===== config.mk =====
export PLATFORM = ihp-sg13g2
export DESIGN_NAME = pipelined_shifter_flat
export DESIGN_NICKNAME = d
export VERILOG_FILES = /design/src/rtl/pipelined_shifter_if.sv /design/src/rtl/pipelined_shifter.sv /design/src/flat_wrapper.sv
export SDC_FILE = /design/constraint.sdc
export NUM_CORES = 1
export LEC_CHECK = 0
export BUFFER_PORTS_ARGS = -buffer_cell sg13g2_buf_2
export CORE_MARGIN = 24
export CORE_UTILIZATION = 60
export DETAILED_ROUTE_END_ITERATION = 10
export PLACE_DENSITY = 0.92
export SLEW_MARGIN = 15
export SYNTH_ARGS = -nofsm -noshare
export SYNTH_HDL_FRONTEND = slang
export SYNTH_SLANG_ARGS = --single-unit

===== constraint.sdc =====
create_clock -name clk -period 1.9 [get_ports clk]
set_input_delay 0.19 -clock clk [delete_from_list [all_inputs] [get_ports clk]]
set_output_delay 0.19 -clock clk [all_outputs]
set_load 0.005 [all_outputs]

===== src/rtl/pipelined_shifter_if.sv =====
// Handshake bundle for the pipelined shifter: operation in on the in_* side,
// result out on the out_* side.
interface pipelined_shifter_if #(
  parameter int unsigned N     = 32,
  parameter int unsigned TAG_W = 4
);
  logic             in_valid;
  logic             in_ready;
  logic [N-1:0]     in_data;
  logic [N-1:0]     in_shamt;
  logic [1:0]       in_mode;
  logic [TAG_W-1:0] in_tag;
  logic             out_valid;
  logic             out_ready;
  logic [N-1:0]     out_data;
  logic [TAG_W-1:0] out_tag;

  modport master (
    output in_valid, in_data, in_shamt, in_mode, in_tag, out_ready,
    input  in_ready, out_valid, out_data, out_tag
  );

  modport slave (
    input  in_valid, in_data, in_shamt, in_mode, in_tag, out_ready,
    output in_ready, out_valid, out_data, out_tag
  );
endinterface


===== src/rtl/pipelined_shifter.sv =====
// Logarithmic shifter (SLL/SRL/SRA/ROR) split into one register stage per
// shift-amount bit; the whole pipeline advances or stalls as one unit.
module pipelined_shifter #(
  parameter int unsigned N     = 32,
  parameter int unsigned TAG_W = 4
) (
  input logic               clk,
  input logic               rst,
  pipelined_shifter_if.slave bus
);
  localparam int unsigned LOG2N = $clog2(N);

  localparam logic [1:0] ModeSll = 2'b00;
  localparam logic [1:0] ModeSrl = 2'b01;
  localparam logic [1:0] ModeSra = 2'b10;

  // Shift one stage by a fixed power-of-two amount; amt is constant per stage.
  function automatic logic [N-1:0] shift_by(input logic [N-1:0] d, input logic [1:0] mode,
                                            input logic sign, input int unsigned amt);
    logic [N-1:0] fill;
    logic [N-1:0] res;
    fill = ~({N{1'b1}} >> amt);
    case (mode)
      ModeSll: res = d << amt;
      ModeSrl: res = d >> amt;
      ModeSra: res = (d >> amt) | (sign ? fill : '0);
      default: res = (d >> amt) | (d << (N - amt));
    endcase
    return res;
  endfunction

  logic adv;

  logic             sat;
  logic [N-1:0]     entry_data;
  logic [LOG2N-1:0] entry_shamt;

  logic [LOG2N-1:0] valid_q, valid_d;
  logic [LOG2N-1:0] sign_q, sign_d;
  logic [N-1:0]     data_q  [LOG2N];
  logic [N-1:0]     data_d  [LOG2N];
  logic [LOG2N-1:0] shamt_q [LOG2N];
  logic [LOG2N-1:0] shamt_d [LOG2N];
  logic [1:0]       mode_q  [LOG2N];
  logic [1:0]       mode_d  [LOG2N];
  logic [TAG_W-1:0] tag_q   [LOG2N];
  logic [TAG_W-1:0] tag_d   [LOG2N];

  assign adv = ~valid_q[LOG2N-1] | bus.out_ready;

  // Out-of-range amounts are resolved here so later stages only see LOG2N bits.
  always_comb begin
    sat         = |bus.in_shamt[N-1:LOG2N];
    entry_data  = bus.in_data;
    entry_shamt = bus.in_shamt[LOG2N-1:0];
    if (sat && (bus.in_mode != 2'b11)) begin
      entry_data  = (bus.in_mode == ModeSra) ? {N{bus.in_data[N-1]}} : '0;
      entry_shamt = '0;
    end
  end

  always_comb begin
    valid_d = '0;
    sign_d  = '0;
    data_d  = data_q;
    shamt_d = shamt_q;
    mode_d  = mode_q;
    tag_d   = tag_q;

    valid_d[0] = bus.in_valid & adv;
    sign_d[0]  = bus.in_data[N-1];
    shamt_d[0] = entry_shamt;
    mode_d[0]  = bus.in_mode;
    tag_d[0]   = bus.in_tag;
    data_d[0]  = entry_shamt[0] ? shift_by(entry_data, bus.in_mode, bus.in_data[N-1], 1)
                                : entry_data;

    for (int k = 1; k < LOG2N; k++) begin
      valid_d[k] = valid_q[k-1];
      sign_d[k]  = sign_q[k-1];
      shamt_d[k] = shamt_q[k-1];
      mode_d[k]  = mode_q[k-1];
      tag_d[k]   = tag_q[k-1];
      data_d[k]  = shamt_q[k-1][k]
                   ? shift_by(data_q[k-1], mode_q[k-1], sign_q[k-1], int'(1) << k)
                   : data_q[k-1];
    end
  end

  always_ff @(posedge clk) begin
    if (rst) begin
      valid_q <= '0;
      sign_q  <= '0;
      for (int k = 0; k < LOG2N; k++) begin
        data_q[k]  <= '0;
        shamt_q[k] <= '0;
        mode_q[k]  <= '0;
        tag_q[k]   <= '0;
      end
    end else if (adv) begin
      valid_q <= valid_d;
      sign_q  <= sign_d;
      data_q  <= data_d;
      shamt_q <= shamt_d;
      mode_q  <= mode_d;
      tag_q   <= tag_d;
    end
  end

  // The final stage's control fields have no consumer beyond the pipeline.
  logic unused_tail;
  assign unused_tail = ^{shamt_q[LOG2N-1], mode_q[LOG2N-1], sign_q[LOG2N-1]};

  assign bus.in_ready  = adv;
  assign bus.out_valid = valid_q[LOG2N-1];
  assign bus.out_data  = data_q[LOG2N-1];
  assign bus.out_tag   = tag_q[LOG2N-1];
endmodule

===== src/flat_wrapper.sv =====
// flat-port wrapper written by rule: the top's interface ports become plain ports
module pipelined_shifter_flat 
#(
  parameter int unsigned N     = 32,
  parameter int unsigned TAG_W = 4
)
  (clk, rst, bus_in_valid, bus_in_data, bus_in_shamt, bus_in_mode, bus_in_tag, bus_out_ready, bus_in_ready, bus_out_valid, bus_out_data, bus_out_tag);
  pipelined_shifter_if #(.N(N), .TAG_W(TAG_W)) bus_i ();
  input logic clk;
  input logic rst;
  input wire logic [$bits(bus_i.in_valid)-1:0] bus_in_valid;
  input wire logic [$bits(bus_i.in_data)-1:0] bus_in_data;
  input wire logic [$bits(bus_i.in_shamt)-1:0] bus_in_shamt;
  input wire logic [$bits(bus_i.in_mode)-1:0] bus_in_mode;
  input wire logic [$bits(bus_i.in_tag)-1:0] bus_in_tag;
  input wire logic [$bits(bus_i.out_ready)-1:0] bus_out_ready;
  output wire logic [$bits(bus_i.in_ready)-1:0] bus_in_ready;
  output wire logic [$bits(bus_i.out_valid)-1:0] bus_out_valid;
  output wire logic [$bits(bus_i.out_data)-1:0] bus_out_data;
  output wire logic [$bits(bus_i.out_tag)-1:0] bus_out_tag;
  assign bus_i.in_valid = bus_in_valid;
  assign bus_i.in_data = bus_in_data;
  assign bus_i.in_shamt = bus_in_shamt;
  assign bus_i.in_mode = bus_in_mode;
  assign bus_i.in_tag = bus_in_tag;
  assign bus_i.out_ready = bus_out_ready;
  assign bus_in_ready = bus_i.in_ready;
  assign bus_out_valid = bus_i.out_valid;
  assign bus_out_data = bus_i.out_data;
  assign bus_out_tag = bus_i.out_tag;
  pipelined_shifter #(.N(N), .TAG_W(TAG_W)) u_core (.clk(clk), .rst(rst), .bus(bus_i));
endmodule

==> reports/results.txt, run 1 <==
CP peak stage delay = 0.21 ns
Row Count = 49
Post-route ant nets = 0
Cell repeated most along the worst path = buf_1
Die height = 239 um
Clock skew = 0.0118 ns
First-pass GRT wire length = 73100 um
CP Class = reg -> reg
RSZ-0062 raised after global routing = no
Detailed Route Iter0 Violations = 974
H-tree levels = 2
Synth area leaders = dfrbpq_1 (46%), a21oi_1 (13%), nand2_1 (11%), buf_1 (5.1%), nor2_1 (4.9%)
P&R area growth vs syn = 18.4%
Unique masters post-synth = 27
Deepest clock path buffer count = 3
GRT Total Usage = 10.4%
Worst Path Buf+Inv = 5
Die X = 239 um
Synth Area per Inst = 13.8 sq um
Number of global-route vias before repair = 11.5k
Routed WL = 46300 um
Non-Filler Instances = 1951
Min cycle time layout = 1.65 ns
WL/cell = 23.7 um
Seq. cell area = 10100 sq um
Top-count cell post-synth = nand2_1
Fmax = 604 MHz
Part of the cycle the worst path needs = 87.1%
Crit-path cells = nor2b_1 > buf_1 > buf_2 > buf_1 > buf_1 > buf_1 > a221oi_1 > nor3_1
Max-fanout violation count = 0
DRC viols = 0
Cell taking the most area after synthesis = dfrbpq_1
Clock Pin Slew Worst Setup and Hold Paths = 0.03 ns
Post-Syn Area = 21800 sq um
Initial cell density of the core = 61.9%
I/O pin count = 112
Startpoint types = register
Total Neg Setup Slack = 0 ns
Area of the multi-input gates = 9930 sq um
Count of endpoints failing setup in the final report = 0
Slowest CP cell = buf_1
Fin. max-slew vios = 0
Worst Path Required = 2.05 ns
Post-CTS setup buffers = 0
Share of layout cells above drive strength 1 = 8.61%
Nets = 2024
Seq/Total Area, Yosys = 46.4%
Largest net degree at the start of global routing = 9
GP Congestion = 0.580
Worst skew pair latency = 0.31 ns
Worst vdd ir = 12.1 mV
Yosys reg bits = 207
Via count = 11.9k
Crit-path max FO = 8
Filler Cells Inserted = 1533
CTS tree = built
Hold Crit Class = in -> reg
Data arrival time of the worst path = 1.81 ns
Total of max-cap violations = 0
DIE AREA = 57000 sq um
Rel. slew slack = 84.5%
Post-synth top cells = nand2_1 (335), a21oi_1 (323), dfrbpq_1 (207)
Antenna violations before repair = 0
Leakage = 0.746 uW
Grt ovf = 0
Port Buffers = 111
Crit path max-delay family = buffers and inverters
Most used DFF post-synth = dfrbpq_1
Placeable Area = 35300 sq um
Root Driver = buf_8
CTS resizes = 0
Total clock buffers created by CTS = 31
Via/cell ratio = 6.10
Synthesized instance count = 1577
Hold Buf Count CTS = 0
Synth Warn # = 1
Synth top area share = 46.4%
Tap Cells = 0
Post-DP HPWL = 35500 um
Status = completed
Sink Count = 207
PD cells = 403 nW/um^2
Final hold viol count = 0
Antenna diodes = 0
CP Capture Type = register
DP Cell Count = 1917
Slew @ Worst Pin = 0.388 ns
Drt pass-1 iters = 4
[path summary, 6_finish.rpt]
| check | cells after the start | slack [ns] | endpoint | from |
|---|---|---|---|---|
| max | 8 | 0.25 | u_core.bus.out_data[5] | u_core.valid_q[4] |
| min | 3 | 0.06 | u_core.tag_d[14] | bus_in_tag[2] |
| max reg2reg | 8 | 0.25 | u_core.bus.out_data[5] | u_core.valid_q[4] |
| min reg2reg | 2 | 0.29 | u_core.bus.out_data[18] | u_core.bus.out_data[18] |
[cell usage in the layout (no fill, tap or decap), types with 30 or more instances in the layout]
| cell | count |
|---|---|
| nor2_1 | 147 |
| a221oi_1 | 46 |
| a21oi_1 | 323 |
| nand2_1 | 335 |
| nand3_1 | 39 |
| o21ai_1 | 71 |
| buf_2 | 122 |
| inv_1 | 63 |
| dfrbpq_1 | 207 |
| buf_1 | 184 |
| tiehi | 207 |
| a22oi_1 | 30 |
[cells by family after synthesis]
logic type | synth area share, %
multiplexers | 0.249
buffers and inverters | 8.08
flip-flops | 46.4
other | 0.0332
AO/OA/AOI/OAI | 22.6
AND/OR/NAND/NOR | 22.6
[area by class of cell]
cell class	instances	area share [%]
Clock buffer	33	5.37
Inverter	62	1.30
Sequential cell	207	39.2
Clock inverter	1	0.0210
Multi-Input combinational cell	1130	38.4
Tie cell	207	5.81
Timing Repair Buffer	311	9.90
[worst min-delay path, stage by stage]
cell and delay [ns]:
buf_2 0.06, nand2_1 0.03, a21oi_1 0.05
[per-layer routing]
| metal | routed length (um) | up-vias | share of wire [%] | global-route usage, % |
|---|---|---|---|---|
| Metal1 | - | 6012 | - | - |
| Metal2 | 23800 | 5293 | 51 | 27.7 |
| Metal3 | 19100 | 597 | 41 | 15.0 |
| Metal4 | 3410 | 0 | 7.4 | 0.339 |
| Metal5 | 0 | - | 0 | 0 |
[power by group]
group          switching [uW]  internal, uW  total, uW
logic                     400           241        642
clock network            1260          2320       3580
registers                 101          6100       6200
total                    1760          8660      10400
[sequential cells by signal, indices dropped and copies added (netlist names)]
register / flops
u_core.bus.out_data: 32
u_core.bus.out_tag: 4
u_core.data_q: 128
u_core.mode_d: 8
u_core.shamt_d: 10
u_core.sign_q: 4
u_core.tag_d: 16
u_core.valid_q: 5
[stage by stage]
step	power, uW	instance area [sq um]	util, %	worst slack [ns]	hold slack [ns]
floorplan	6630	23300	-	0.639	0.270
global placement	6820	24500	69.3	0.253	0.278
detailed placement	6850	24500	69.3	0.168	0.286
CTS	10400	25900	73.3	0.261	0.0421
global route	10700	25900	73.3	0.108	0.0317
finish	10400	25900	73.3	0.245	0.0646
No activity file was read; power rests on OpenSTA's default activity.
==> run 2: changes to the inputs <==
Settings changed: PLACE_DENSITY 0.92 to 0.82.
==> reports/results.txt, run 2 (synthesized netlist as in run 1, its figures left out) <==
Metal4 wire length = 2960 um
Total clock buffers created by CTS = 31
Via count = 11.6k
RSZ-0062 raised after global routing = no
Data arrival time of the worst path = 1.68 ns
Detailed Route Iter0 Violations = 855
CTS resizes = 0
Drt pass-1 iters = 5
DIE AREA = 57000 sq um
GRT Total Usage = 10.0%
CP Class = reg -> reg
Largest net degree at the start of global routing = 9
P&R area growth vs syn = 18.4%
Placeable Area = 35300 sq um
Worst skew pair latency = 0.31 ns
WL/cell = 22.6 um
Fmax = 662 MHz
Die X = 239 um
Min cycle time layout = 1.51 ns
Deepest clock path buffer count = 3
Root Driver = buf_8
Most common cell after layout, fill and taps aside = nand2_1
Die height = 239 um
Hold Buf Count CTS = 0
Post-DP HPWL = 34900 um
Antenna diodes = 0
Final hold viol count = 0
Max reg flops = 128
Part of the cycle the worst path needs = 79.5%
Tap Cells = 0
Hold Crit Class = in -> reg
Leakage = 0.720 uW
Filler Cells Inserted = 1656
Sink Count = 207
Total of max-cap violations = 0
Routed WL = 44200 um
I/O pin count = 112
Nets = 2031
CTS tree = built
Initial cell density of the core = 61.9%
Port Buffers = 111
Total Neg Setup Slack = 0 ns
Via/cell ratio = 5.94
DRC viols = 0
Post-route ant nets = 0
Hold WS = 0.0630 ns
Metal3 Routed Length = 18600 um
Highest-count cells in the layout ignoring fill and taps = nand2_1 (335), a21oi_1 (323), dfrbpq_1 (207), tiehi (207), buf_1 (195)
Slew @ Worst Pin = 0.338 ns
Status = completed
GP Congestion = 0.582
Clock skew = 0.0141 ns
Share of layout cells above drive strength 1 = 8.38%
Startpoint types = register
Sum of routed wire segments on Metal2 = 22500 um
Worst vdd ir = 8.07 mV
First-pass GRT wire length = 71200 um
CP Capture Type = register
Clock Pin Slew Worst Setup and Hold Paths = 0.03 ns
Antenna violations before repair = 0
Fin. max-slew vios = 0
PD cells = 402 nW/um^2
Max-fanout violation count = 0
Rel. slew slack = 86.5%
Count of endpoints failing setup in the final report = 0
Post-CTS setup buffers = 0
Row Count = 49
Grt ovf = 0
Worst Path Required = 2.07 ns
Crit-path max FO = 8
Largest Register = u_core.data_q
Number of global-route vias before repair = 11.5k
H-tree levels = 2
Power Total = 10400 uW
run 2: cell count changes in the layout (fill, tap and decap cells not counted):
cell / change
buf_4: +1
buf_8: -3
buf_1: +11
buf_2: -2
run 2: worst paths after layout:
| kind | startpoint | end | slack (ns) | depth (start not counted) |
|---|---|---|---|---|
| worst max-delay path | u_core.valid_q[4] | u_core.data_q[49] | 0.39 | 9 |
| worst min-delay path | bus_in_tag[1] | u_core.tag_d[13] | 0.06 | 3 |
| worst max register to register | u_core.valid_q[4] | u_core.data_q[49] | 0.39 | 9 |
| worst min register to register | u_core.tag_d[2] | u_core.tag_d[2] | 0.29 | 2 |
run 2: per-layer routing:
metal	track usage (%)	part of all wire (%)	up-vias
Metal1	-	-	6007
Metal2	25.6	51	5157
Metal3	15.2	42	463
Metal4	0.618	6.7	5
Metal5	0	0.070	-
run 2: power by group:
group | switching (uW) | internal [uW] | total (uW)
Sequential | 98.7 | 6100 | 6200
Combinational | 391 | 239 | 630
Clock | 1250 | 2320 | 3570
run 2: cell type report:
class	instances	area [sq um]	area share [%]
clock buffer	33	1390	5.37
clock inverter	1	5.44	0.0210
inverter	62	337	1.30
multi-input combinational	1130	9930	38.4
sequential	207	10100	39.2
tie	207	1500	5.81
timing repair buffer	318	2570	9.92
run 2: worst max-delay path, cell delays in order (launching register included):
cell	delay, ns
dfrbpq_1	0.18
nor2b_1	0.16
buf_2	0.16
buf_2	0.14
buf_1	0.17
buf_1	0.18
buf_1	0.17
nand2_1	0.08
o21ai_1	0.04
nor2b_1	0.10
run 2: stage by stage:
step | instance area, sq um | utilization (%) | cells | setup slack, ns
after floorplan | 23300 | - | 1783 | 0.639
after global placement | 24500 | 69.3 | 1923 | 0.278
after detailed placement | 24500 | 69.3 | 1924 | 0.157
after CTS | 25900 | 73.3 | 1958 | 0.402
after global routing | 25900 | 73.3 | 1958 | 0.267
final | 25900 | 73.3 | 1958 | 0.390
==> run 3: changes to the inputs <==
Clock period 1.9 ns to 1.4 ns, I/O delays scaled along.
==> reports/results.txt, run 3 (synthesized netlist as in run 1, its figures left out) <==
Status = completed
Fin. max-slew vios = 0
Antenna diodes = 0
Detailed Route Iter0 Violations = 803
Rel. slew slack = 87.4%
Min cycle time layout = 1.27 ns
Via count = 11.8k
Total clock buffers created by CTS = 31
Post-DP HPWL = 35700 um
DRC viols = 0
H-tree levels = 2
Post-CTS setup buffers = 0
Largest net degree at the start of global routing = 9
Max-fanout violation count = 0
Die height = 239 um
Worst R2R End = u_core.tag_d[2]
Count of endpoints failing setup in the final report = 0
Row Count = 49
Deepest clock path buffer count = 3
Final hold viol count = 0
Worst hold path endpoint = u_core.tag_d[14]
Placeable Area = 35300 sq um
DIE AREA = 57000 sq um
Grt ovf = 0
Drt pass-1 iters = 6
Share of layout cells above drive strength 1 = 10.5%
Worst r2r src = u_core.valid_q[4]
First-pass GRT wire length = 72500 um
GP Congestion = 0.577
Number of global-route vias before repair = 11.6k
Root Driver = buf_8
Tap Cells = 0
Final Instance Area = 26300 sq um
I/O pin count = 112
Total of max-cap violations = 0
Data arrival time of the worst path = 1.13 ns
GRT Total Usage = 10.2%
CTS tree = built
Slew @ Worst Pin = 0.316 ns
Initial cell density of the core = 61.9%
Port Buffers = 111
WL/cell = 22.8 um
PD cells = 537 nW/um^2
CP Capture Type = primary output
FF-to-FF path depth = 7
Hold Crit Class = in -> reg
Die X = 239 um
Crit-path max FO = 8
Hold WS = 0.0240 ns
Leakage = 0.699 uW
Highest-count cells in the layout ignoring fill and taps = nand2_1 (335), a21oi_1 (323), dfrbpq_1 (207), tiehi (207), buf_1 (177)
Max reg flops = 128
Hold Path Cell Cnt = 3
Post-route ant nets = 0
Startpoint types = register
Largest Register = u_core.data_q
Worst vdd ir = 14.3 mV
Clock Pin Slew Worst Setup and Hold Paths = 0.03 ns
P&R area growth vs syn = 20.6%
Setup crit start = u_core.valid_q[4]
Most common cell after layout, fill and taps aside = nand2_1
Worst skew pair latency = 0.30 ns
Antenna violations before repair = 0
Routed WL = 45300 um
CP Class = reg -> out
RSZ-0062 raised after global routing = no
Via/cell ratio = 5.96
Flop-to-flop setup slack = 0.14 ns
Post-DP Area = 24900 sq um
Fmax = 787 MHz
Filler Cells Inserted = 1653
Part of the cycle the worst path needs = 90.7%
Worst Path Required = 1.26 ns
Worst hold start = bus_in_tag[2]
Clock skew = 0.00945 ns
Nets = 2057
Sink Count = 207
run 3: layer usage:
layer	track usage, %	vias to the layer above	wire (um)
Metal1	-	6087	-
Metal2	27.2	5295	23800
Metal3	14.8	445	18700
Metal4	0.249	4	2730
Metal5	0	-	31
run 3: power breakdown:
part           total [uW]  internal (uW)  switching (uW)
clock network        4830           3150            1680
registers            8410           8280             134
logic                 890            351             539
total               14100          11800            2360
run 3: repair_timing:
item | CTS | global route
hold buffers | 1 | 1
endpoints found under the setup margin | 1 | 14
gates cloned | 0 | 0
resized for setup | 1 | 3
endpoints found under the hold margin | 1 | 1
run 3: worst max-delay path by stage:
stage                          to  cells past startpoint  slack [ns]
2_1_floorplan  u_core.data_q[136]                      9        0.19
3_3_place_gp   u_core.data_q[145]                      8       -0.02
3_5_place_dp   u_core.data_q[145]                      8       -0.10
4_1_cts              bus_in_ready                      6       0.001
5_1_grt           u_core.tag_d[2]                      7        0.03
6_report             bus_in_ready                      6        0.13
run 3: layout make-up:
class / instances / area (sq um) / area share, %
inverter: 62 / 339 / 1.29
clock inverter: 1 / 5.44 / 0.0207
clock buffer: 33 / 1390 / 5.27
multi-input combinational: 1130 / 9930 / 37.7
tie: 207 / 1500 / 5.70
timing repair buffer: 344 / 3040 / 11.5
sequential: 207 / 10100 / 38.5
run 3: critical path, stage by stage (launching register included):
cell and delay, ns:
dfrbpq_1 0.18, nor2b_2 0.13, inv_2 0.07, buf_2 0.13, buf_4 0.11, buf_2 0.11, buf_2 0.09
run 3: per-stage QoR:
stage               std cells  util, %  power (uW)  worst slack [ns]  setup TNS (ns)
finish                   1984     74.6       14100             0.130               0
global route             1984     74.6       14500            0.0310               0
CTS                      1983     74.6       14100           0.00121               0
detailed placement       1948     70.6        9330            -0.101           -2.35
global placement         1947     70.5        9300           -0.0196          -0.151
floorplan                1783        -        8990             0.189               0
